===== config.mk =====
export PLATFORM = asap7
export DESIGN_NAME = video_timing_gen
export DESIGN_NICKNAME = d
export VERILOG_FILES = /design/src/rtl/video_timing_gen.sv
export SDC_FILE = /design/constraint.sdc
export NUM_CORES = 1
export LEC_CHECK = 0
export BUFFER_PORTS_ARGS = -buffer_cell BUFx2_ASAP7_75t_R
export CAP_MARGIN = 20
export CELL_PAD_IN_SITES_DETAIL_PLACEMENT = 0
export CELL_PAD_IN_SITES_GLOBAL_PLACEMENT = 1
export CORE_MARGIN = 0.5
export CORE_UTILIZATION = 48
export CORNER = TC
export DETAILED_ROUTE_END_ITERATION = 7
export PLACE_DENSITY_LB_ADDON = 0.1
export SLEW_MARGIN = 20
export SYNTH_ARGS = -nofsm -noshare
export SYNTH_HDL_FRONTEND = slang
export SYNTH_SLANG_ARGS = --single-unit

===== constraint.sdc =====
# times in ps, capacitances in fF
create_clock -name clk -period 350 [get_ports clk]
set_input_delay 35 -clock clk [delete_from_list [all_inputs] [get_ports clk]]
set_output_delay 35 -clock clk [all_outputs]
set_load 2 [all_outputs]

===== src/rtl/video_timing_gen.sv =====
// rtl/video_timing_gen.sv - raster sync and test-pattern source for the filter pipeline
//
// Generates o_vs / o_hs / o_de with a per-frame shadowed test pattern.
// Ports:
//   clk, rstn          clock, asynchronous active-low reset
//   i_en               run request (level); sampled in IDLE and at frame end
//   i_pat_sel[1:0]     0 h-ramp, 1 v-ramp, 2 checker, 3 zero (latched at frame start)
//   o_vs, o_hs, o_de   vertical sync, horizontal sync, data enable
//   o_x, o_y           active column / line (0 outside o_de)
//   o_data             pattern pixel (0 outside o_de)
//   o_busy             high from frame start to frame end
//   o_frame_cnt[15:0]  frame counter, present only with VIDEO_TIMING_GEN_FRAME_CNT_EN
// All outputs are registered and lag the internal counters by one cycle.
module video_timing_gen #(
    parameter int CNT_H_SIZE = 12,
    parameter int CNT_V_SIZE = 12,
    parameter int HSY        = 1,
    parameter int HBP        = 3,
    parameter int HAC        = 1920,
    parameter int HFP        = 3,
    parameter int VSY        = 3,
    parameter int VBP        = 3,
    parameter int VAC        = 1080,
    parameter int VFP        = 3,
    parameter int DATA_WIDTH = 8
) (
    input  logic                  clk,
    input  logic                  rstn,
    input  logic                  i_en,
    input  logic [1:0]            i_pat_sel,
    output logic                  o_vs,
    output logic                  o_hs,
    output logic                  o_de,
    output logic [CNT_H_SIZE-1:0] o_x,
    output logic [CNT_V_SIZE-1:0] o_y,
    output logic [DATA_WIDTH-1:0] o_data,
    output logic                  o_busy
`ifdef VIDEO_TIMING_GEN_FRAME_CNT_EN
    ,
    output logic [15:0]           o_frame_cnt
`endif
);

    localparam int HTOT = HSY + HBP + HAC + HFP;
    localparam int VTOT = VSY + VBP + VAC + VFP;

    localparam logic [CNT_H_SIZE-1:0] H_LAST    = CNT_H_SIZE'(HTOT - 1);
    localparam logic [CNT_H_SIZE-1:0] H_SY_END  = CNT_H_SIZE'(HSY);
    localparam logic [CNT_H_SIZE-1:0] H_ACT_BEG = CNT_H_SIZE'(HSY + HBP);
    localparam logic [CNT_H_SIZE-1:0] H_ACT_END = CNT_H_SIZE'(HSY + HBP + HAC);
    localparam logic [CNT_V_SIZE-1:0] V_LAST    = CNT_V_SIZE'(VTOT - 1);
    localparam logic [CNT_V_SIZE-1:0] V_SY_END  = CNT_V_SIZE'(VSY);
    localparam logic [CNT_V_SIZE-1:0] V_ACT_BEG = CNT_V_SIZE'(VSY + VBP);
    localparam logic [CNT_V_SIZE-1:0] V_ACT_END = CNT_V_SIZE'(VSY + VBP + VAC);

    typedef enum logic [2:0] {
        IDLE,
        VSYNC,
        VBACK,
        VACTIVE,
        VFRONT
    } state_t;

    state_t                r_state;
    logic [CNT_H_SIZE-1:0] r_cnt_h;
    logic [CNT_V_SIZE-1:0] r_cnt_v;
    logic [1:0]            r_pat;

    logic                  w_h_last;
    logic                  w_v_last;
    logic [CNT_V_SIZE-1:0] w_v_next;
    logic                  w_run;
    logic                  w_vs;
    logic                  w_hs;
    logic                  w_de;
    logic [CNT_H_SIZE-1:0] w_x;
    logic [CNT_V_SIZE-1:0] w_y;
    logic [DATA_WIDTH-1:0] w_data;

    assign w_h_last = (r_cnt_h == H_LAST);
    assign w_v_last = (r_cnt_v == V_LAST);
    assign w_v_next = r_cnt_v + 1'b1;

    // Frame FSM and raster counters. Vertical transitions happen only on a
    // line wrap, so a falling i_en never truncates a line or a frame.
    always_ff @(posedge clk or negedge rstn) begin
        if (!rstn) begin
            r_state <= IDLE;
            r_cnt_h <= '0;
            r_cnt_v <= '0;
            r_pat   <= 2'd0;
        end else if (r_state == IDLE) begin
            r_cnt_h <= '0;
            r_cnt_v <= '0;
            if (i_en) begin
                r_state <= VSYNC;
                r_pat   <= i_pat_sel;
            end
        end else if (!w_h_last) begin
            r_cnt_h <= r_cnt_h + 1'b1;
        end else begin
            r_cnt_h <= '0;
            r_cnt_v <= w_v_next;
            case (r_state)
                VSYNC:   if (w_v_next == V_SY_END)  r_state <= VBACK;
                VBACK:   if (w_v_next == V_ACT_BEG) r_state <= VACTIVE;
                VACTIVE: if (w_v_next == V_ACT_END) r_state <= VFRONT;
                VFRONT: begin
                    if (w_v_last) begin
                        r_cnt_v <= '0;
                        // Re-arming here keeps back-to-back frames gapless.
                        if (i_en) begin
                            r_state <= VSYNC;
                            r_pat   <= i_pat_sel;
                        end else begin
                            r_state <= IDLE;
                        end
                    end
                end
                default: r_state <= IDLE;
            endcase
        end
    end

    assign w_run = (r_state != IDLE);
    assign w_hs  = w_run && (r_cnt_h < H_SY_END);
    assign w_vs  = w_run && (r_cnt_v < V_SY_END);
    assign w_de  = (r_state == VACTIVE) && (r_cnt_h >= H_ACT_BEG) && (r_cnt_h < H_ACT_END);
    assign w_x   = r_cnt_h - H_ACT_BEG;
    assign w_y   = r_cnt_v - V_ACT_BEG;

    always_comb begin
        w_data = '0;
        case (r_pat)
            2'd0:    w_data = w_x[DATA_WIDTH-1:0];
            2'd1:    w_data = w_y[DATA_WIDTH-1:0];
            2'd2:    w_data = {DATA_WIDTH{w_x[5] ^ w_y[5]}};
            default: w_data = '0;
        endcase
    end

    always_ff @(posedge clk or negedge rstn) begin
        if (!rstn) begin
            o_vs   <= 1'b0;
            o_hs   <= 1'b0;
            o_de   <= 1'b0;
            o_x    <= '0;
            o_y    <= '0;
            o_data <= '0;
            o_busy <= 1'b0;
        end else begin
            o_vs   <= w_vs;
            o_hs   <= w_hs;
            o_de   <= w_de;
            o_x    <= w_de ? w_x : '0;
            o_y    <= w_de ? w_y : '0;
            o_data <= w_de ? w_data : '0;
            o_busy <= w_run;
        end
    end

`ifdef VIDEO_TIMING_GEN_FRAME_CNT_EN
    logic [15:0] r_frame_cnt;

    // Steps on the same edge that raises o_vs, so the new count and the
    // vsync rise appear together.
    always_ff @(posedge clk or negedge rstn) begin
        if (!rstn) begin
            r_frame_cnt <= 16'd0;
        end else if (w_vs && !o_vs) begin
            r_frame_cnt <= r_frame_cnt + 16'd1;
        end
    end

    assign o_frame_cnt = r_frame_cnt;
`endif

endmodule


==> results.sh, run 1 <==
export IMPL_fin_skew_ps=6.826
export IMPL_synth_comb_area_leader="simple AND/OR/NAND/NOR gates"
export IMPL_drt_pass1_iter_count=3
export IMPL_core_um2=107.5
export IMPL_async_flop_share_pct=100.0
export IMPL_multiInputGateArea_um2=24.60
export IMPL_portBuffers=39
export IMPL_cts_root_buffer="BUFx2"
export IMPL_cts_max_level=3
export IMPL_ir_drop_mv=2.163
export IMPL_tns_ps=0
export IMPL_wl_m2_um=350
export IMPL_maxCapViolCount=0
export IMPL_yosysTopAreaCell="DFFASRHQNx1"
export IMPL_seq_area_frac_synth_pct=45.51
export IMPL_dr_wl_m4_um=74
export IMPL_layout_cells_non_filler=569
export IMPL_drtAntennaViolNets=0
export IMPL_wl_um=890
export IMPL_hold_path_class="input port to asynchronous set/reset pin"
export IMPL_grt_pass1_wl_mm=1.479
export IMPL_grt_overflow_total=0
export IMPL_cts_sinks=64
export IMPL_dpl_hpwl_um=683.9
export IMPL_register_area_um2=24.26
export IMPL_final_util_pct=58.87
export IMPL_fmax_ghz=2.938
export IMPL_nNetsFinal=493
export IMPL_synthXorXnorAreaFrac_pct=7.549
export IMPL_worstPathRequired_ps=397
export IMPL_cts_tree="built"
export IMPL_grtUsageTotal_pct=8.655
export IMPL_synth_seq_cells=64
export IMPL_synth_cells=369
export IMPL_cts_made_buffers=9
export IMPL_end_kind="flip-flop"
export IMPL_die_w_um=11.54
export IMPL_final_fill_count=589
export IMPL_finalHoldViolCount=0
export IMPL_dpl_cell_area_um2=61.43
export IMPL_cp_arrival_ps=388
export IMPL_final_layout_size_suffix_gt1_share_pct=38.13
export IMPL_m3_length_um=441
export IMPL_drv_slew=0
export IMPL_grt_max_degree=37
export IMPL_rrSetupSlack_ps=10
export IMPL_vias=3454
export IMPL_total_leakage_power_uw=0.05676
export IMPL_tightest_slew_ps=136.8
export IMPL_fin_crit_ps=340.3
export IMPL_cts_setup_buffers=0
export IMPL_initialDrtViolationCount=106
export IMPL_synth_area_leaders="DFFASRHQNx1, AND2x2, OA21x2"
export IMPL_slew_headroom_pct=57.25
export IMPL_fin_area_um2=63.28
export IMPL_grt_pass1_vias=3155
export IMPL_area_growth_pct=18.71
export IMPL_ys_flop_type="DFFASRHQNx1"
export IMPL_synth_cell_types=38
export IMPL_syn_area_um2=53.30
export IMPL_ctsLongestPathBuffers=2
export IMPL_rsz0062_at_grt="no"
export IMPL_rows=38
export IMPL_viasPerCell=6.070
export IMPL_io_pin_count=41
export IMPL_finalSetupViolCount=0
export IMPL_synth_top_cell_area_share_pct=45.51
export IMPL_num_antenna_cells=0
export IMPL_crit_fanout=6
export IMPL_wl_per_cell_um=1.564
export IMPL_start_kind="flip-flop"
export IMPL_cts_resized_gates=0
export IMPL_clk_pin_slew_ps=32
export IMPL_power_density_nw_per_um2=4512
export IMPL_gp_congestion=0.5384
export IMPL_avgSynthCellArea_um2=0.1445
export IMPL_start_util_pct=49.59
export IMPL_ys_warn_count=1
export IMPL_drc=0
export IMPL_dieArea_um2=133.1
export IMPL_synth_compound_area_share_pct=12.25
export IMPL_fin_crit_sh_pct=97.24
export IMPL_die_y_um=11.54
export IMPL_clk_latency_ps=63
export IMPL_dp_cells=550
export IMPL_critPathKind="flip-flop to flip-flop"
export IMPL_yosys_area_share_simple_pct=26.34
export IMPL_total_power_uw=285.5
export IMPL_status="completed"
export IMPL_synth_adder_area_share_pct=0
state kept, by name (all words and copies together), names as in the netlist:
signal / count
o_busy: 1
o_data: 8
o_de: 1
o_hs: 1
o_vs: 1
o_x: 11
o_y: 12
r_cnt_h: 12
r_cnt_v: 12
r_pat: 2
r_state: 3
what timing repair did:
item | CTS | global route
hold endpoints to repair | 30 | 0
setup endpoints to repair | 0 | 0
hold buffers | 3 | 0
cell type report:
cell class | count | share of cell area [%]
multi-input cells | 229 | 38.87
flip-flops and latches | 64 | 38.34
repair buffers | 68 | 8.618
tie cells | 65 | 4.493
inverters | 51 | 3.594
well taps | 76 | 3.502
clock buffers | 15 | 2.465
clock inverters | 1 | 0.1152
routing by layer:
layer / global-route usage, % / part of all wire [%] / vias to the layer above
M1: - / - / 1374
M2: 21.00 / 39 / 1881
M3: 16.83 / 50 / 167
M4: 1.796 / 8.3 / 32
M5: 3.031 / 2.6 / 0
M6: 0 / 0 / 0
M7: 0 / 0 / -
power breakdown:
part           total (uW)  switching, uW  internal, uW  leakage (uW)
Sequential            125              0           125       0.00959
Combinational        11.2           9.73          1.44        0.0453
Clock                 149           74.4          75.1       0.00192
per-stage QoR:
step                      setup slack [ps]  hold slack [ps]
after floorplan                      26.41            13.84
after global placement               22.79            62.70
after detailed placement             15.79            61.97
after CTS                            10.76            3.669
after global routing                 1.284            4.745
final                                9.676            6.037
kinds of logic (layout without fill, tap and decap cells):
| family | after synthesis | after routing |
|---|---|---|
| and+or+nand+nor | 147 | 147 |
| buffers and inverters | 74 | 135 |
| xor gates and xnor gates | 25 | 25 |
| DFF | 64 | 64 |
| AOI/OAI and AO/OA | 57 | 57 |
| other | 2 | 65 |
final timing paths:
check,start,to,cells past startpoint
hold / removal,rstn,r_cnt_h[8],2
setup reg to reg,r_cnt_v[2],r_state[0],6
hold reg to reg,r_cnt_v[8],r_cnt_v[8],1
min in group clk,i_pat_sel[1],r_pat[1],3
max in group asynchronous,rstn,r_pat[0],3
setup / recovery,r_cnt_v[2],r_state[0],6
cells in the final DEF (no fill, tap or decap), types with 15 or more instances in the layout:
cell	Yosys	layout
DFFASRHQNx1	64	64
OR3x1	16	16
OA21x2	22	22
INVx1	50	50
TIEHIx1	1	64
NOR2x1	21	21
BUFx3	4	24
AND2x2	33	33
AND3x1	18	18
NAND2x1	15	15
BUFx2	13	53
worst max-delay path, stage by stage, from the launching register on:
cell and delay [ps]:
DFFASRHQNx1 81, OR4x1 62, OR3x1 44, OR4x1 40, AND5x1 37, NAND3x1 32
OA21x2 29
cell usage after synthesis (2+ instances only):
master        n
INVx1        50
OAI22x1       2
XOR2x2       10
XNOR2x2      14
OR2x2         8
NAND3x1       3
AND4x1       10
NOR2x1       21
BUFx6f        3
OR5x1         2
OR3x1        16
BUFx2        13
BUFx3         4
NOR3x1        3
AND5x1        3
AO21x1       13
OAI21x1       3
AOI21x1       4
NAND2x1      15
AND3x1       18
AO31x2        2
OR4x1         9
AND2x4        5
AND2x2       33
BUFx4f        3
DFFASRHQNx1  64
OA21x2       22
OA211x2       6
Note: power is estimated with default switching activity, not from simulation.
==> run 2: changes to the inputs <==
Settings changed: REMOVE_ABC_BUFFERS from default to 1.
==> run 2 against run 1 <==
Compared with the run above:
- first-iteration DRC count down 1.9%
- critical path type unchanged
- setup slack worse by 0.94 ps
- register-to-register slack about the same
- critical endpoint unchanged
==> results.sh, run 2 (synthesized netlist as in run 1, its figures left out) <==
export IMPL_fmax_ghz=2.930
export IMPL_status="completed"
export IMPL_fin_skew_ps=6.139
export IMPL_cp_arrival_ps=388
export IMPL_die_w_um=11.54
export IMPL_final_fill_count=587
export IMPL_slew_headroom_pct=31.08
export IMPL_hold_buffers=2
export IMPL_rsz0062_at_grt="no"
export IMPL_dieArea_um2=133.1
export IMPL_worstPathRequired_ps=396
export IMPL_wl_per_cell_um=1.548
export IMPL_initialDrtViolationCount=104
export IMPL_m3_length_um=447
export IMPL_hold_path_class="input port to asynchronous set/reset pin"
export IMPL_fin_crit_ps=341.3
export IMPL_grt_max_degree=65
export IMPL_viasPerCell=6.035
export IMPL_grt_overflow_total=0
export IMPL_ctsLongestPathBuffers=2
export IMPL_hold_slack_ps=5.194
export IMPL_clk_pin_slew_ps=31
export IMPL_area_growth_pct=18.24
export IMPL_ir_drop_mv=1.718
export IMPL_total_leakage_power_uw=0.05649
export IMPL_start_kind="flip-flop"
export IMPL_rows=38
export IMPL_portBuffers=39
export IMPL_finalSetupViolCount=0
export IMPL_grt_pass1_vias=3251
export IMPL_nNetsFinal=493
export IMPL_wl_m2_um=349
export IMPL_num_antenna_cells=0
export IMPL_grt_pass1_wl_mm=1.501
export IMPL_dpl_cell_area_um2=61.45
export IMPL_cts_sinks=64
export IMPL_final_util_pct=58.64
export IMPL_cts_made_buffers=9
export IMPL_drtAntennaViolNets=0
export IMPL_cts_max_level=3
export IMPL_reg_top3="o_y: 12 flops, r_cnt_h: 12 flops, r_cnt_v: 12 flops"
export IMPL_clk_latency_ps=62
export IMPL_crit_fanout=6
export IMPL_fin_area_um2=63.03
export IMPL_tns_ps=0
export IMPL_dpl_hpwl_um=670
export IMPL_start_util_pct=49.59
export IMPL_cts_setup_buffers=0
export IMPL_end_kind="flip-flop"
export IMPL_grtUsageTotal_pct=8.706
export IMPL_wl_um=879
export IMPL_fin_crit_sh_pct=97.51
export IMPL_critPathKind="flip-flop to flip-flop"
export IMPL_layout_cells_non_filler=568
export IMPL_die_y_um=11.54
export IMPL_dr_wl_m4_um=57
export IMPL_final_layout_size_suffix_gt1_share_pct=38.01
export IMPL_drt_pass1_iter_count=2
export IMPL_final_cell_mix="DFFASRHQNx1, TIEHIx1, BUFx2"
export IMPL_vias=3428
export IMPL_power_density_nw_per_um2=4305
export IMPL_io_pin_count=41
export IMPL_drc=0
export IMPL_cts_root_buffer="BUFx2"
export IMPL_drv_slew=0
export IMPL_cts_tree="built"
export IMPL_core_um2=107.5
export IMPL_finalHoldViolCount=0
export IMPL_tightest_slew_ps=220.6
export IMPL_cts_resized_gates=0
export IMPL_maxCapViolCount=0
export IMPL_gp_congestion=0.5262
export IMPL_dp_cells=551
## run 2: cell types whose count changed in the layout (fill, tap and decap cells not counted)
cell / delta
BUFx2: -2
BUFx3: +2
BUFx10: -1
BUFx6f: -1
INVx3: +1
## run 2: area by class of cell
class / count / area, um^2 / area share, %
well taps: 76 / 2.216 / 3.516
tie cells: 65 / 2.843 / 4.511
flip-flops and latches: 64 / 24.26 / 38.49
clock inverters: 2 / 0.1458 / 0.2313
repair buffers: 68 / 5.409 / 8.582
clock buffers: 13 / 1.283 / 2.036
inverters: 51 / 2.274 / 3.609
multi-input cells: 229 / 24.60 / 39.02
## run 2: per-layer routing
| metal | part of all wire (%) | global-route usage (%) |
|---|---|---|
| M6 | 0 | 0 |
| M3 | 51 | 17.30 |
| M7 | 0 | 0 |
| M4 | 6.5 | 1.676 |
| M2 | 40 | 20.67 |
| M5 | 2.8 | 3.186 |
## run 2: path summary, 6_finish.rpt
path,start,slack (ps),cells after the start,endpoint
worst max-delay path,r_cnt_v[2],9,6,r_state[0]
worst min-delay path,rstn,5,2,r_cnt_h[8]
worst max register to register,r_cnt_v[2],9,6,r_state[0]
worst min register to register,r_cnt_v[8],75,1,r_cnt_v[8]
max in group asynchronous,rstn,281,2,o_y[8]
min in group clk,i_pat_sel[0],9,3,r_pat[0]
## run 2: worst max-delay path, stage by stage (launching register included)
cell and delay (ps):
DFFASRHQNx1 81, OR4x1 61, OR3x1 44, OR4x1 39, AND5x1 37, NAND3x1 32
OA21x2 29
## run 2: through the flow
| step | worst slack (ps) | total power, uW |
|---|---|---|
| finish | 8.731 | 271.4 |
| global route | 3.060 | 282.0 |
| CTS | 11.96 | 273.5 |
| detailed placement | 17.23 | 139.6 |
| global placement | 23.46 | 139.6 |
| floorplan | -1.802 | 134.4 |
## run 2: power by group
group	total [uW]	switching (uW)	leakage (uW)	internal, uW
combinational	10.7	9.52	0.0453	1.10
sequential	125	0	0.00959	125
clock	136	74.2	0.00162	61.6
==> run 3: changes to the inputs <==
--- a/config.mk
+++ b/config.mk
@@ -11,3 +11,2 @@
 export CELL_PAD_IN_SITES_GLOBAL_PLACEMENT = 1
-export CORE_MARGIN = 0.5
 export CORE_UTILIZATION = 48
--- a/constraint.sdc
+++ b/constraint.sdc
@@ -4,2 +4,2 @@
 set_output_delay 35 -clock clk [all_outputs]
-set_load 2 [all_outputs]
+set_load 1 [all_outputs]
==> run 3 against run 2 <==
Compared with the run above:
- worst hold slack improved by 3.4 ps
- cell count rose by 0.35%
- sequential power barely moved
- first-iteration DRC count fell by 55%
- setup slack improved by 4.5 ps
- total power fell by 1.4%
- combinational power rose by 4%
- non-clock buffer count rose by 2
- largest cell class unchanged
- largest power group unchanged
==> results.sh, run 3 (synthesized netlist as in run 1, its figures left out) <==
export IMPL_nNetsFinal=495
export IMPL_start_kind="flip-flop"
export IMPL_cts_made_buffers=9
export IMPL_layout_cells_non_filler=570
export IMPL_dieArea_um2=157.2
export IMPL_dpl_cell_area_um2=61.43
export IMPL_clk_latency_ps=63
export IMPL_area_growth_pct=18.55
export IMPL_grt_pass1_vias=3185
export IMPL_fmax_ghz=2.969
export IMPL_crit_family="simple AND/OR/NAND/NOR gates"
export IMPL_cts_tree="built"
export IMPL_dp_cells=550
export IMPL_fin_area_um2=63.19
export IMPL_dpl_hpwl_um=690
export IMPL_wl_per_cell_um=1.588
export IMPL_cp_arrival_ps=383
export IMPL_final_cell_mix="DFFASRHQNx1, TIEHIx1, BUFx2"
export IMPL_final_util_pct=58.79
export IMPL_cts_max_level=3
export IMPL_fin_skew_ps=6.602
export IMPL_path_cells="OR4x2, OR3x1, OR4x1, AND5x1, NAND3x1, OA21x2"
export IMPL_total_leakage_power_uw=0.05682
export IMPL_rsz0062_at_grt="no"
export IMPL_cts_root_buffer="BUFx2"
export IMPL_start_util_pct=49.59
export IMPL_drt_pass1_iter_count=4
export IMPL_tns_ps=0
export IMPL_maxCapViolCount=0
export IMPL_gp_congestion=0.5384
export IMPL_fin_crit_sh_pct=96.22
export IMPL_grtUsageTotal_pct=7.574
export IMPL_ir_drop_mv=2.006
export IMPL_critPathKind="flip-flop to flip-flop"
export IMPL_drv_slew=0
export IMPL_num_antenna_cells=0
export IMPL_cts_sinks=64
export IMPL_wl_um=905
export IMPL_slew_headroom_pct=52.76
export IMPL_viasPerCell=6.016
export IMPL_ctsLongestPathBuffers=2
export IMPL_cp_slowest_cell="DFFASRHQNx1"
export IMPL_die_y_um=12.54
export IMPL_path_buf_inv=0
export IMPL_clk_pin_slew_ps=32
export IMPL_power_density_nw_per_um2=4234
export IMPL_status="completed"
export IMPL_final_layout_size_suffix_gt1_share_pct=38.46
export IMPL_finalSetupViolCount=0
export IMPL_end_kind="flip-flop"
export IMPL_io_pin_count=41
export IMPL_grt_pass1_wl_mm=1.493
export IMPL_hold_path_class="input port to asynchronous set/reset pin"
export IMPL_vias=3429
export IMPL_finalHoldViolCount=0
export IMPL_total_power_uw=267.5
export IMPL_grt_max_degree=34
export IMPL_die_w_um=12.54
export IMPL_rows=38
export IMPL_tightest_slew_ps=151.2
export IMPL_drtAntennaViolNets=0
export IMPL_initialDrtViolationCount=47
export IMPL_crit_fanout=6
export IMPL_portBuffers=39
export IMPL_fin_crit_ps=336.8
export IMPL_slowest_delay_ps=78
export IMPL_reg_top3="o_y: 12 flops, r_cnt_h: 12 flops, r_cnt_v: 12 flops"
export IMPL_core_um2=107.5
export IMPL_drc=0
export IMPL_grt_overflow_total=0
export IMPL_worstPathRequired_ps=396
run 3: changes by cell type in the layout (fill, tap and decap cells not counted), sizes merged:
cell  previous run  this run
BUF             81        83
run 3: layer usage:
layer | track usage (%) | wire length [um] | part of all wire (%) | up-vias
M1 | - | - | - | 1377
M2 | 17.33 | 360 | 40 | 1891
M3 | 15.06 | 447 | 49 | 133
M4 | 2.292 | 72 | 8.0 | 28
M5 | 2.612 | 25 | 2.8 | 0
M6 | 0 | 0 | 0 | 0
M7 | 0 | 0 | 0 | -
run 3: path summary, 6_finish.rpt:
check	startpoint	to	slack, ps	cells after the start
max	r_cnt_v[3]	r_state[0]	13	6
min	rstn	o_x[10]	9	2
max reg2reg	r_cnt_v[3]	r_state[0]	13	6
min reg2reg	r_cnt_v[8]	r_cnt_v[8]	74	1
max in group asynchronous	rstn	o_y[1]	240	3
min in group clk	i_pat_sel[1]	r_pat[1]	10	3
run 3: cell type report:
| class | instances | area [um^2] |
|---|---|---|
| Inverter | 51 | 2.274 |
| Tie cell | 65 | 2.843 |
| Fill cell | 591 | 44.29 |
| Multi-Input combinational cell | 229 | 24.61 |
| Clock buffer | 13 | 1.210 |
| Tap cell | 76 | 2.216 |
| Clock inverter | 2 | 0.1458 |
| Sequential cell | 64 | 24.26 |
| Timing Repair Buffer | 70 | 5.628 |
run 3: timing repair:
action / 4_1_cts / 5_1_grt
hold buffers: 3 / 0
gates resized for setup: 0 / 1
setup buffers: 0 / 2
endpoints found under the hold margin: 34 / 0
endpoints found under the setup margin: 0 / 1
run 3: report_power, final:
group          total (uW)  switching [uW]  internal (uW)
Clock                 132            74.2           57.3
Sequential            125               0            125
Combinational        11.1            9.64           1.44
Total                 268            83.9            184
run 3: metrics by stage:
| step | setup slack, ps | hold WS [ps] |
|---|---|---|
| 5_1_grt | 3.080 | 4.612 |
| 4_1_cts | 8.378 | 8.502 |
| 3_3_place_gp | 22.52 | 63.62 |
| 2_1_floorplan | -1.802 | 13.84 |
| 3_5_place_dp | 14.57 | 63.28 |
| 6_report | 13.23 | 8.641 |
run 3: worst register-to-register path: stages (launching register included):
cell and delay [ps]:
DFFASRHQNx1 78, OR4x2 62, OR3x1 42, OR4x1 40, AND5x1 37, NAND3x1 32
OA21x2 29
